## src/rtl/sandpile_pkg.sv

```systemverilog
// Shared types and constants for the sand array write side: coordinates, button directions, LFSR constants.
// No logic of its own; latency and backpressure are defined by the modules that import it.
package sandpile_pkg;

    localparam int COORD_W = 9;

    typedef logic [COORD_W-1:0] coord_t;

    typedef enum logic [1:0] {
        DIR_UP,
        DIR_DOWN,
        DIR_LEFT,
        DIR_RIGHT
    } dir_t;

    typedef enum logic {
        ST_IDLE,
        ST_ISSUE
    } issue_state_t;

    // Galois form, right-shifting, taps 16,14,13,11
    localparam logic [15:0] LFSR_SEED = 16'hACE1;
    localparam logic [15:0] LFSR_TAPS = 16'hB400;

    function automatic coord_t eff_res(input coord_t res, input coord_t max_size);
        if (res == '0)
            return coord_t'(1);
        else if (res > max_size)
            return max_size;
        else
            return res;
    endfunction

    function automatic logic [15:0] lfsr_next(input logic [15:0] s);
        return {1'b0, s[15:1]} ^ (s[0] ? LFSR_TAPS : 16'h0000);
    endfunction

endpackage

```

## src/rtl/sand_drop_ctrl_debounce.sv

```systemverilog
// Button conditioner: 2-flop synchroniser plus counter debounce; level flips after DEBOUNCE_CYCLES stable cycles.
// Rise pulse is registered alongside the level flip; no backpressure, the pulse is lost if not consumed.
module btn_debounce #(
    parameter int DEBOUNCE_CYCLES = 250000
) (
    input  logic clk,
    input  logic rst,
    input  logic btn,
    output logic level,
    output logic rise
);

    localparam int CNT_W = $clog2(DEBOUNCE_CYCLES) + 1;

    logic             sync_q1;
    logic             sync_q2;
    logic [CNT_W-1:0] cnt;

    always_ff @(posedge clk) begin
        if (rst) begin
            sync_q1 <= 1'b0;
            sync_q2 <= 1'b0;
            cnt     <= '0;
            level   <= 1'b0;
            rise    <= 1'b0;
        end else begin
            sync_q1 <= btn;
            sync_q2 <= sync_q1;
            rise    <= 1'b0;
            if (sync_q2 == level) begin
                // any return to the current level restarts the stability window
                cnt <= '0;
            end else if (cnt == CNT_W'(DEBOUNCE_CYCLES - 1)) begin
                cnt   <= '0;
                level <= sync_q2;
                rise  <= sync_q2;
            end else begin
                cnt <= cnt + 1'b1;
            end
        end
    end

endmodule

```

## src/rtl/sand_drop_ctrl.sv

```systemverilog
// Drop initiator for the sand array: cursor control, manual/auto drops, one drop per frame; drop_o 1 cycle after new_frame_i.
// No backpressure: the array accepts every strobe. Define SANDDROP_RANDOM_EN for LFSR-placed auto drops.
module sand_drop_ctrl
    import sandpile_pkg::*;
#(
    parameter int MAX_SIZE        = 32,
    parameter int DEBOUNCE_CYCLES = 250000,
    parameter int RATE_W          = 4
) (
    input  logic               clk,
    input  logic               rst,
    input  logic               new_frame_i,
    input  logic [COORD_W-1:0] resolution_i,
    input  logic               btn_up_i,
    input  logic               btn_down_i,
    input  logic               btn_left_i,
    input  logic               btn_right_i,
    input  logic               btn_drop_i,
    input  logic               auto_en_i,
    input  logic [RATE_W-1:0]  auto_rate_i,
    output logic               drop_o,
    output logic [COORD_W-1:0] drop_x_o,
    output logic [COORD_W-1:0] drop_y_o,
    output logic [COORD_W-1:0] cursor_x_o,
    output logic [COORD_W-1:0] cursor_y_o
);

    localparam int BTN_DROP = 4;

    logic [4:0] btn_raw;
    logic [4:0] btn_lvl;
    logic [4:0] btn_rise;

    assign btn_raw = {btn_drop_i, btn_right_i, btn_left_i, btn_down_i, btn_up_i};

    for (genvar i = 0; i < 5; i++) begin : g_btn
        btn_debounce #(
            .DEBOUNCE_CYCLES(DEBOUNCE_CYCLES)
        ) u_btn (
            .clk  (clk),
            .rst  (rst),
            .btn  (btn_raw[i]),
            .level(btn_lvl[i]),
            .rise (btn_rise[i])
        );
    end

    logic step_up, step_down, step_left, step_right;

    assign step_up    = btn_rise[int'(DIR_UP)];
    assign step_down  = btn_rise[int'(DIR_DOWN)];
    assign step_left  = btn_rise[int'(DIR_LEFT)];
    assign step_right = btn_rise[int'(DIR_RIGHT)];

    coord_t res_eff;
    coord_t res_max;
    coord_t cur_x;
    coord_t cur_y;

    assign res_eff = eff_res(resolution_i, coord_t'(MAX_SIZE));
    assign res_max = res_eff - coord_t'(1);

    always_ff @(posedge clk) begin
        if (rst) begin
            cur_x <= '0;
            cur_y <= '0;
        end else if (cur_x > res_max || cur_y > res_max) begin
            // a shrink takes priority; button steps in this cycle are dropped
            if (cur_x > res_max) cur_x <= res_max;
            if (cur_y > res_max) cur_y <= res_max;
        end else begin
            if (step_right && !step_left && cur_x < res_max)
                cur_x <= cur_x + coord_t'(1);
            else if (step_left && !step_right && cur_x != '0)
                cur_x <= cur_x - coord_t'(1);
            if (step_down && !step_up && cur_y < res_max)
                cur_y <= cur_y + coord_t'(1);
            else if (step_up && !step_down && cur_y != '0)
                cur_y <= cur_y - coord_t'(1);
        end
    end

    assign cursor_x_o = cur_x;
    assign cursor_y_o = cur_y;

    coord_t auto_x;
    coord_t auto_y;

`ifdef SANDDROP_RANDOM_EN
    logic [15:0] lfsr;

    always_ff @(posedge clk) begin
        if (rst)
            lfsr <= LFSR_SEED;
        else
            lfsr <= lfsr_next(lfsr);
    end

    assign auto_x = coord_t'(lfsr[8:0] % res_eff);
    assign auto_y = coord_t'(lfsr[15:7] % res_eff);
`else
    assign auto_x = cur_x;
    assign auto_y = cur_y;
`endif

    logic [RATE_W-1:0] frame_cnt;
    logic              auto_due;
    logic              pending;
    issue_state_t      state;

    assign auto_due = auto_en_i && new_frame_i && (frame_cnt == auto_rate_i);

    always_ff @(posedge clk) begin
        if (rst) begin
            frame_cnt <= '0;
        end else if (!auto_en_i) begin
            frame_cnt <= '0;
        end else if (new_frame_i) begin
            frame_cnt <= auto_due ? '0 : frame_cnt + 1'b1;
        end
    end

    always_ff @(posedge clk) begin
        if (rst) begin
            state    <= ST_IDLE;
            pending  <= 1'b0;
            drop_o   <= 1'b0;
            drop_x_o <= '0;
            drop_y_o <= '0;
        end else begin
            case (state)
                ST_IDLE: begin
                    if (btn_rise[BTN_DROP])
                        pending <= 1'b1;
                    if (new_frame_i && (pending || auto_due)) begin
                        // manual request owns the position when both are due
                        state    <= ST_ISSUE;
                        drop_o   <= 1'b1;
                        drop_x_o <= pending ? cur_x : auto_x;
                        drop_y_o <= pending ? cur_y : auto_y;
                    end
                end
                ST_ISSUE: begin
                    state   <= ST_IDLE;
                    drop_o  <= 1'b0;
                    pending <= 1'b0;
                end
                default: begin
                    state  <= ST_IDLE;
                    drop_o <= 1'b0;
                end
            endcase
        end
    end

endmodule

```

## config.mk

```make
export PLATFORM = ihp-sg13g2
export DESIGN_NAME = sand_drop_ctrl
export DESIGN_NICKNAME = d
export VERILOG_FILES = /design/src/rtl/sandpile_pkg.sv /design/src/rtl/sand_drop_ctrl_debounce.sv /design/src/rtl/sand_drop_ctrl.sv
export SDC_FILE = /design/constraint.sdc
export NUM_CORES = 1
export LEC_CHECK = 0
export CAP_MARGIN = 20
export CORE_UTILIZATION = 45
export DETAILED_ROUTE_END_ITERATION = 12
export DONT_BUFFER_PORTS = 1
export PLACE_DENSITY = 0.61
export SYNTH_ARGS = -nofsm -noshare
export SYNTH_HDL_FRONTEND = slang
export SYNTH_SLANG_ARGS = --single-unit
```

## constraint.sdc

```tcl
create_clock -name clk -period 2.9 [get_ports clk]
set_input_delay 0.58 -clock clk [delete_from_list [all_inputs] [get_ports clk]]
set_output_delay 0.58 -clock clk [all_outputs]
set_load 0.02 [all_outputs]
```

==> results.rst, run 1 <==
.. list-table::
   :header-rows: 1

   * - Metric
     - Value
   * - Run status
     - finished, violations left
   * - Violations in the final reports
     - fanout limit
   * - Number of clock buffers inserted by TritonCTS
     - 49
   * - First-pass DRT Iterations
     - 4
   * - Count of unresolved DRC violations after routing
     - 0
   * - Critical path type
     - primary input to flip-flop
   * - Synthesized area per cell
     - 16.64 µm²
   * - Global-route wire length before repair
     - 33650 µm
   * - Pins over their fanout limit
     - 1
   * - Average routed wire per standard cell
     - 20.01 µm
   * - Post-CTS Hold Buffers
     - 0
   * - Number of fillers in the final layout
     - 1718
   * - Maximum number of pins on one net before global-route repair
     - 54
   * - Worst Setup Slack post-DPL
     - 0.4348 ns
   * - Total power divided by cell area
     - 326.6 nW/µm²
   * - HP Start
     - state
   * - Net count, final
     - 1020
   * - Antenna Violating Nets Remaining
     - 0
   * - Achievable clock frequency
     - 462.8 MHz
   * - Placed wire-length estimate after detailed placement
     - 14240 µm
   * - Max FO, Critical Path
     - 8
   * - Startpoint Class
     - primary input
   * - Number of buffers inserted by post-CTS setup repair
     - 0
   * - Global-route track usage on Metal3
     - 0.09943
   * - Post-synth design cell area
     - 13950 µm²
   * - Final Routed Wirelength
     - 20210 µm
   * - Flip-flop and latch count after synthesis
     - 146
   * - Synthesis-to-layout area growth
     - 16.20%
   * - Most Crowded Layer GR
     - Metal2
   * - Final weighted congestion in routability-driven placement
     - 0.4635
   * - Arr. time, crit path
     - 2.41 ns
   * - Clock Root Buffer
     - sg13g2_buf_8
   * - Number of synthesis warnings
     - 1
   * - Metal4 Resource Use GR
     - 0.001589
   * - Depth of the most critical reg-to-reg path
     - 11
   * - Worst vdd rail ir drop
     - 0.006202 V
   * - Hold Crit Endpoint
     - pending
   * - Number of gates resized after cts
     - 0
   * - Cells on Worst Hold Path
     - 1
   * - Count of standard-cell rows
     - 46
   * - Iteration-0 DRC Markers
     - 234
   * - Port-buffer cells
     - 0
   * - Actual slew at the worst max-slew pin
     - 0.4528 ns
   * - Leakage dissipation
     - 969.9 nW
   * - Final setup fails
     - 0
   * - Setup slack on the worst flop-to-flop path
     - 0.74 ns
   * - CTS max path bufs
     - 3
   * - Post-Route Skew
     - 0.006460 ns
   * - Num ports
     - 59
   * - Number of clock sinks
     - 146
   * - Critical path origin
     - resolution_i[7]
   * - Max-cap violations
     - 0
   * - Worst skew pair latency
     - 0.37 ns
   * - Share of post-route cells with drive strength above 1
     - 0.06931
   * - Post-route minimum period
     - 2.161 ns
   * - Unrepaired setup endpoints after global routing
     - false
   * - Starting density of the core
     - 0.4565
   * - CP Data Required Time
     - 3.15 ns
   * - Number of antenna violations at the first check in global routing
     - 0
   * - Global Route Metal2 Usage
     - 0.1579
   * - Die extent in x
     - 211.0 µm
   * - Vertical die dimension
     - 211.0 µm
   * - Average vias per placed instance
     - 5.473
   * - Congestion Overflow GR
     - 0
   * - Sequential cell area fraction in the yosys report
     - 0.5129
   * - Overall die area
     - 44540 µm²
   * - Max-slew violation total from the final report
     - 0
   * - Synth cell types
     - 38
   * - Diode insertion count for antenna repair
     - 0
   * - Worst-case hold slack
     - 0.2476 ns
   * - Clock tree from TritonCTS
     - built
   * - Vias in the first global route
     - 5683
   * - Min-delay worst type
     - flip-flop to flip-flop
   * - Total routing resource utilization after global routing
     - 0.06314
   * - TAP cells
     - 0
   * - Final hold vios
     - 0
   * - Element type at the critical path end
     - flip-flop
   * - Overall power of the completed layout
     - 5.293 mW
   * - Mapped Cells
     - 838
   * - Origin of the critical flop-to-flop path
     - cursor_x_o[1]
   * - Final setup TNS
     - 0 ns
   * - Reg2reg end
     - cursor_x_o[3]
   * - Clock slew seen by the registers of the worst setup and hold paths
     - 0.03 ns
   * - Top FF cell, synth
     - sg13g2_dfrbpq_1
   * - Worst Slack Setup Final
     - 0.7394 ns
   * - Core area
     - 30550 µm²
   * - CTS H-tree lvls
     - 5
   * - Headroom to the max-slew limit
     - 0.8194
   * - Final Cycle Share
     - 0.7450
   * - Total number of vias
     - 5528
==> report_power, final <==
part,internal [mW],switching (mW)
sequential,2.75,0.0309
combinational,0.0510,0.0937
clock,1.65,0.714
total,4.45,0.838
==> per-layer routing <==
metal / share of wire / routed length [µm]
Metal2: 0.55 / 11140
Metal5: 0.00064 / 13
Metal3: 0.43 / 8650
Metal4: 0.020 / 399
==> cells in the mapped netlist, types with 3 or more instances <==
library cell | number | area [µm²]
sg13g2_nor3_1 | 15 | 136.1
sg13g2_xor2_1 | 47 | 682.2
sg13g2_a22oi_1 | 4 | 43.39
sg13g2_and3_1 | 8 | 101.6
sg13g2_buf_1 | 40 | 290.3
sg13g2_a21oi_1 | 40 | 362.9
sg13g2_and4_1 | 11 | 159.7
sg13g2_nor2_1 | 122 | 885.4
sg13g2_inv_1 | 42 | 228.6
sg13g2_dfrbpq_1 | 146 | 7152
sg13g2_or4_1 | 4 | 58.06
sg13g2_buf_2 | 13 | 117.9
sg13g2_buf_4 | 5 | 72.58
sg13g2_nand3_1 | 36 | 326.6
sg13g2_a221oi_1 | 4 | 58.06
sg13g2_a21o_1 | 10 | 127.0
sg13g2_nor3_2 | 5 | 81.65
sg13g2_a21oi_2 | 3 | 43.55
sg13g2_nand2b_1 | 37 | 335.7
sg13g2_nand3b_1 | 5 | 63.50
sg13g2_nor4_1 | 14 | 152.4
sg13g2_o21ai_1 | 24 | 217.7
sg13g2_or3_1 | 6 | 76.20
sg13g2_or2_1 | 4 | 36.29
sg13g2_nor2b_1 | 19 | 172.4
sg13g2_xnor2_1 | 59 | 856.4
sg13g2_nand4_1 | 19 | 206.8
sg13g2_nor2_2 | 9 | 97.98
sg13g2_nand2_1 | 67 | 486.3
sg13g2_mux2_1 | 7 | 127.0
sg13g2_and2_1 | 6 | 54.43
==> logic make-up after synthesis <==
| group | Yosys count | share of synthesized area |
|---|---|---|
| AO/OA/AOI/OAI | 86 | 0.06218 |
| AND/OR/NAND/NOR | 389 | 0.2486 |
| XOR/XNOR | 106 | 0.1103 |
| multiplexers | 7 | 0.009108 |
| flip-flops | 146 | 0.5129 |
| other | 2 | 0.001041 |
| buffers and inverters | 102 | 0.05582 |
==> cell type report <==
class / count / area, µm² / share of cell area
tie: 148 / 1074 / 0.06629
sequential: 146 / 7152 / 0.4414
inverter: 42 / 228.6 / 0.01411
timing repair buffer: 23 / 168.7 / 0.01041
multi-input combinational: 588 / 6000 / 0.3703
clock inverter: 14 / 76.20 / 0.004703
clock buffer: 49 / 1504 / 0.09282
==> worst max path at each step <==
stage                          endpoint  cells after the start
final                     cursor_x_o[3]                     11
after detailed placement  cursor_x_o[3]                     11
after CTS                 cursor_x_o[3]                     11
after global routing      cursor_x_o[3]                     11
after global placement    cursor_y_o[2]                     13
after floorplan           cursor_x_o[2]                     13
==> flip-flops by register name, summed over array words and instances (netlist names), 4 cells and up <==
signal and cells:
g_btn.u_btn.cnt 95, cursor_x_o 6, cursor_y_o 6, drop_x_o 6, drop_y_o 6, g_btn.u_btn.level 5, g_btn.u_btn.rise 5, g_btn.u_btn.sync_q1 5
g_btn.u_btn.sync_q2 5, frame_cnt 4
==> cell usage in the layout, fill, tap and decap left out, drive strengths merged, types with 15 or more instances in the layout <==
master  instances
xnor2          59
nor3           20
a21oi          43
nor2          131
o21ai          24
nand3          36
buf            72
nand4          19
tiehi         146
nor4           15
nor2b          19
nand2          67
nand2b         38
inv            56
dfrbpq        146
xor2           47
==> metrics by stage <==
| stage | std cells | instance area (µm²) | util |
|---|---|---|---|
| finish | 1010 | 16200 | 0.5305 |
| global route | 1010 | 16200 | 0.5305 |
| CTS | 1010 | 16200 | 0.5305 |
| detailed placement | 947 | 14620 | 0.4787 |
| global placement | 947 | 14620 | 0.4787 |
| floorplan | 984 | 15010 | - |
==> worst max-delay path, cell delays in order <==
cell            delay (ns)
sg13g2_nor4_2         0.32
sg13g2_and2_1         0.24
sg13g2_nand3_1        0.14
sg13g2_o21ai_1        0.16
sg13g2_a21o_2         0.12
sg13g2_nand3_1        0.13
sg13g2_and4_1         0.18
sg13g2_buf_1          0.17
sg13g2_a21oi_1        0.17
sg13g2_a21o_1         0.12
sg13g2_a21o_1         0.10
Power figures use the tool's default switching activity.
==> inputs of run 2 (changes only) <==
--- a/config.mk
+++ b/config.mk
@@ -9,7 +9,7 @@
 export CORE_UTILIZATION = 45
 export DETAILED_ROUTE_END_ITERATION = 12
 export DONT_BUFFER_PORTS = 1
-export PLACE_DENSITY = 0.61
+export PLACE_DENSITY = 0.64
 export SYNTH_ARGS = -nofsm -noshare
 export SYNTH_HDL_FRONTEND = slang
 export SYNTH_SLANG_ARGS = --single-unit
==> constraint.sdc (replaced) <==
create_clock -name clk -period 1.8 [get_ports clk]
set_input_delay 0.36 -clock clk [delete_from_list [all_inputs] [get_ports clk]]
set_output_delay 0.36 -clock clk [all_outputs]
set_load 0.02 [all_outputs]
==> results.rst, run 2 (same netlist as run 1, synthesis figures left out) <==
.. list-table::
   :header-rows: 1

   * - Metric
     - Value
   * - Vertical die dimension
     - 211.0 µm (unchanged)
   * - Final Routed Wirelength
     - 20850 µm (was 20210 µm)
   * - Final setup fails
     - 0 (unchanged)
   * - Max-slew violation total from the final report
     - 0 (unchanged)
   * - Pins over their fanout limit
     - 1 (unchanged)
   * - Number of flip-flops in the largest register
     - 95 (unchanged)
   * - Unrepaired setup endpoints after global routing
     - true (was false)
   * - CTS max path bufs
     - 3 (unchanged)
   * - Max-cap violations
     - 0 (unchanged)
   * - Top routing layer in use
     - Metal5 (unchanged)
   * - Net count, final
     - 1089 (was 1020)
   * - Worst-case hold slack
     - 0.04749 ns (was 0.2476 ns)
   * - Average vias per placed instance
     - 5.286 (was 5.473)
   * - Total routing resource utilization after global routing
     - 0.06451 (was 0.06314)
   * - Port-buffer cells
     - 0 (unchanged)
   * - Maximum number of pins on one net before global-route repair
     - 54 (unchanged)
   * - Synthesis-to-layout area growth
     - 20.54% (was 16.20%)
   * - Diode insertion count for antenna repair
     - 0 (unchanged)
   * - Startpoint Class
     - flip-flop (was primary input)
   * - Element type at the critical path end
     - flip-flop (unchanged)
   * - Count of unresolved DRC violations after routing
     - 0 (unchanged)
   * - Leading cell types in the layout, fill and taps excluded
     - 146 x sg13g2_tiehi, 145 x sg13g2_dfrbpq_1, 122 x sg13g2_nor2_1 (was 146 x sg13g2_dfrbpq_1, 146 x sg13g2_tiehi, 122 x sg13g2_nor2_1)
   * - Max FO, Critical Path
     - 7 (was 8)
   * - Area of all placed cells without fillers
     - 16810 µm² (was 16200 µm²)
   * - Run status
     - finished, violations left (unchanged)
   * - Total number of vias
     - 5704 (was 5528)
   * - Post-route minimum period
     - 1.673 ns
   * - Global-route wire length before repair
     - 34240 µm (was 33650 µm)
   * - Num ports
     - 59 (unchanged)
   * - Final Cycle Share
     - 0.9297
   * - Violations in the final reports
     - fanout limit (unchanged)
   * - Starting density of the core
     - 0.4565 (unchanged)
   * - Number of antenna violations at the first check in global routing
     - 0 (unchanged)
   * - CTS H-tree lvls
     - 5 (unchanged)
   * - Critical path type
     - flip-flop to flip-flop (was primary input to flip-flop)
   * - Overall die area
     - 44540 µm² (unchanged)
   * - Share of post-route cells with drive strength above 1
     - 0.07970 (was 0.06931)
   * - Core area
     - 30550 µm² (unchanged)
   * - Vias in the first global route
     - 5812 (was 5683)
   * - Leakage dissipation
     - 946.3 nW (was 969.9 nW)
   * - Routed wl Metal3
     - 8757 µm (was 8650 µm)
   * - Headroom to the max-slew limit
     - 0.8349 (was 0.8194)
   * - Post-Route Skew
     - 0.01880 ns (was 0.006460 ns)
   * - TAP cells
     - 0 (unchanged)
   * - Clock Root Buffer
     - sg13g2_buf_8 (unchanged)
   * - Achievable clock frequency
     - 597.6 MHz
   * - Min-delay worst type
     - primary input to flip-flop (was flip-flop to flip-flop)
   * - Metal4 routed wirelength
     - 471 µm (was 399 µm)
   * - Count of standard-cell rows
     - 46 (unchanged)
   * - Arr. time, crit path
     - 1.89 ns (was 2.41 ns)
   * - Average routed wire per standard cell
     - 19.32 µm (was 20.01 µm)
   * - Register name with the most flops
     - g_btn.u_btn.cnt (unchanged)
   * - Final hold vios
     - 0 (unchanged)
   * - Number of clock buffers inserted by TritonCTS
     - 49 (unchanged)
   * - Actual slew at the worst max-slew pin
     - 0.4139 ns (was 0.4528 ns)
   * - Number of fillers in the final layout
     - 1661 (was 1718)
   * - Post-place instance area
     - 15150 µm² (was 14620 µm²)
   * - Iteration-0 DRC Markers
     - 203 (was 234)
   * - Worst vdd rail ir drop
     - 0.008022 V (was 0.006202 V)
   * - Total power divided by cell area
     - 507.4 nW/µm² (was 326.6 nW/µm²)
   * - Number of clock sinks
     - 146 (unchanged)
   * - First-pass DRT Iterations
     - 4 (unchanged)
   * - Metal2 layer wirelength in the final routing
     - 11610 µm (was 11140 µm)
   * - Clock tree from TritonCTS
     - built (unchanged)
   * - Commonest non-fill, non-tap cell in the layout
     - sg13g2_tiehi
   * - Die extent in x
     - 211.0 µm (unchanged)
   * - Final weighted congestion in routability-driven placement
     - 0.4708 (was 0.4635)
   * - Congestion Overflow GR
     - 0 (unchanged)
   * - Placed wire-length estimate after detailed placement
     - 15450 µm (was 14240 µm)
   * - Final standard cell utilization of the core
     - 0.5503 (was 0.5305)
   * - Final setup TNS
     - 0 ns (unchanged)
   * - Antenna Violating Nets Remaining
     - 0 (unchanged)
   * - Overall power of the completed layout
     - 8.529 mW (was 5.293 mW)
   * - Clock slew seen by the registers of the worst setup and hold paths
     - 0.03 ns (about the same)
   * - Worst skew pair latency
     - 0.38 ns (was 0.37 ns)
   * - CP Data Required Time
     - 2.02 ns (was 3.15 ns)
==> run 2: cell types whose count changed in the layout (fill, tap and decap cells not counted), sizes merged <==
cell	before	now
buf	72	140
dlygate4sd3	0	1
==> run 2: final cells by class <==
| class | instances | area (µm²) | share of cell area |
|---|---|---|---|
| inverters | 42 | 228.6 | 0.01360 |
| clock inverters | 14 | 76.20 | 0.004533 |
| clock buffers | 49 | 1504 | 0.08948 |
| tie cells | 148 | 1074 | 0.06390 |
| multi-input cells | 588 | 6015 | 0.3578 |
| repair buffers | 92 | 758.4 | 0.04512 |
| flip-flops and latches | 146 | 7154 | 0.4256 |
==> run 2: worst max-delay path, cell delays in order, from the launching register on <==
cell and delay, ns:
sg13g2_dfrbpq_1 0.20, sg13g2_inv_1 0.08, sg13g2_a221oi_1 0.12, sg13g2_a22oi_1 0.10, sg13g2_o21ai_1 0.13, sg13g2_a21oi_2 0.12, sg13g2_nor2b_2 0.13, sg13g2_and4_2 0.22
sg13g2_buf_4 0.13, sg13g2_nor2_1 0.05, sg13g2_nand2b_1 0.10, sg13g2_a221oi_1 0.16
==> run 2: through the flow <==
stage	setup WS (ns)	std cells
4_1_cts	0.09473	1073
3_5_place_dp	-0.2224	1010
6_report	0.1266	1079
2_1_floorplan	-0.07404	984
3_3_place_gp	-0.1779	1010
5_1_grt	-0.004684	1079
==> run 2: what timing repair did <==
action | 4_1_cts | 5_1_grt
endpoints found under the setup margin | 0 | 15
hold endpoints to repair | 0 | 2
setup buffers | 0 | 5
gates resized for setup | 0 | 7
hold buffers | 0 | 1
==> run 2: power breakdown <==
part           switching [mW]  internal, mW
Clock                    1.12          2.66
Sequential             0.0268          4.44
Combinational           0.179         0.106
==> run 2: layer usage <==
| layer | vias to the layer above | global-route usage |
|---|---|---|
| Metal2 | 2427 | 0.1660 |
| Metal5 | - | 0 |
| Metal3 | 82 | 0.09928 |
| Metal1 | 3189 | - |
| Metal4 | 6 | 0 |
==> run 2: final timing paths <==
path                               start                      to  slack [ns]  cells after the start
hold / removal                       rst    g_btn[0].u_btn.level        0.05                      1
setup reg to reg           cursor_x_o[1]           cursor_x_o[0]        0.13                     11
hold reg to reg   g_btn[1].u_btn.sync_q1  g_btn[1].u_btn.sync_q2        0.26                      1
setup / recovery           cursor_x_o[1]           cursor_x_o[0]        0.13                     11
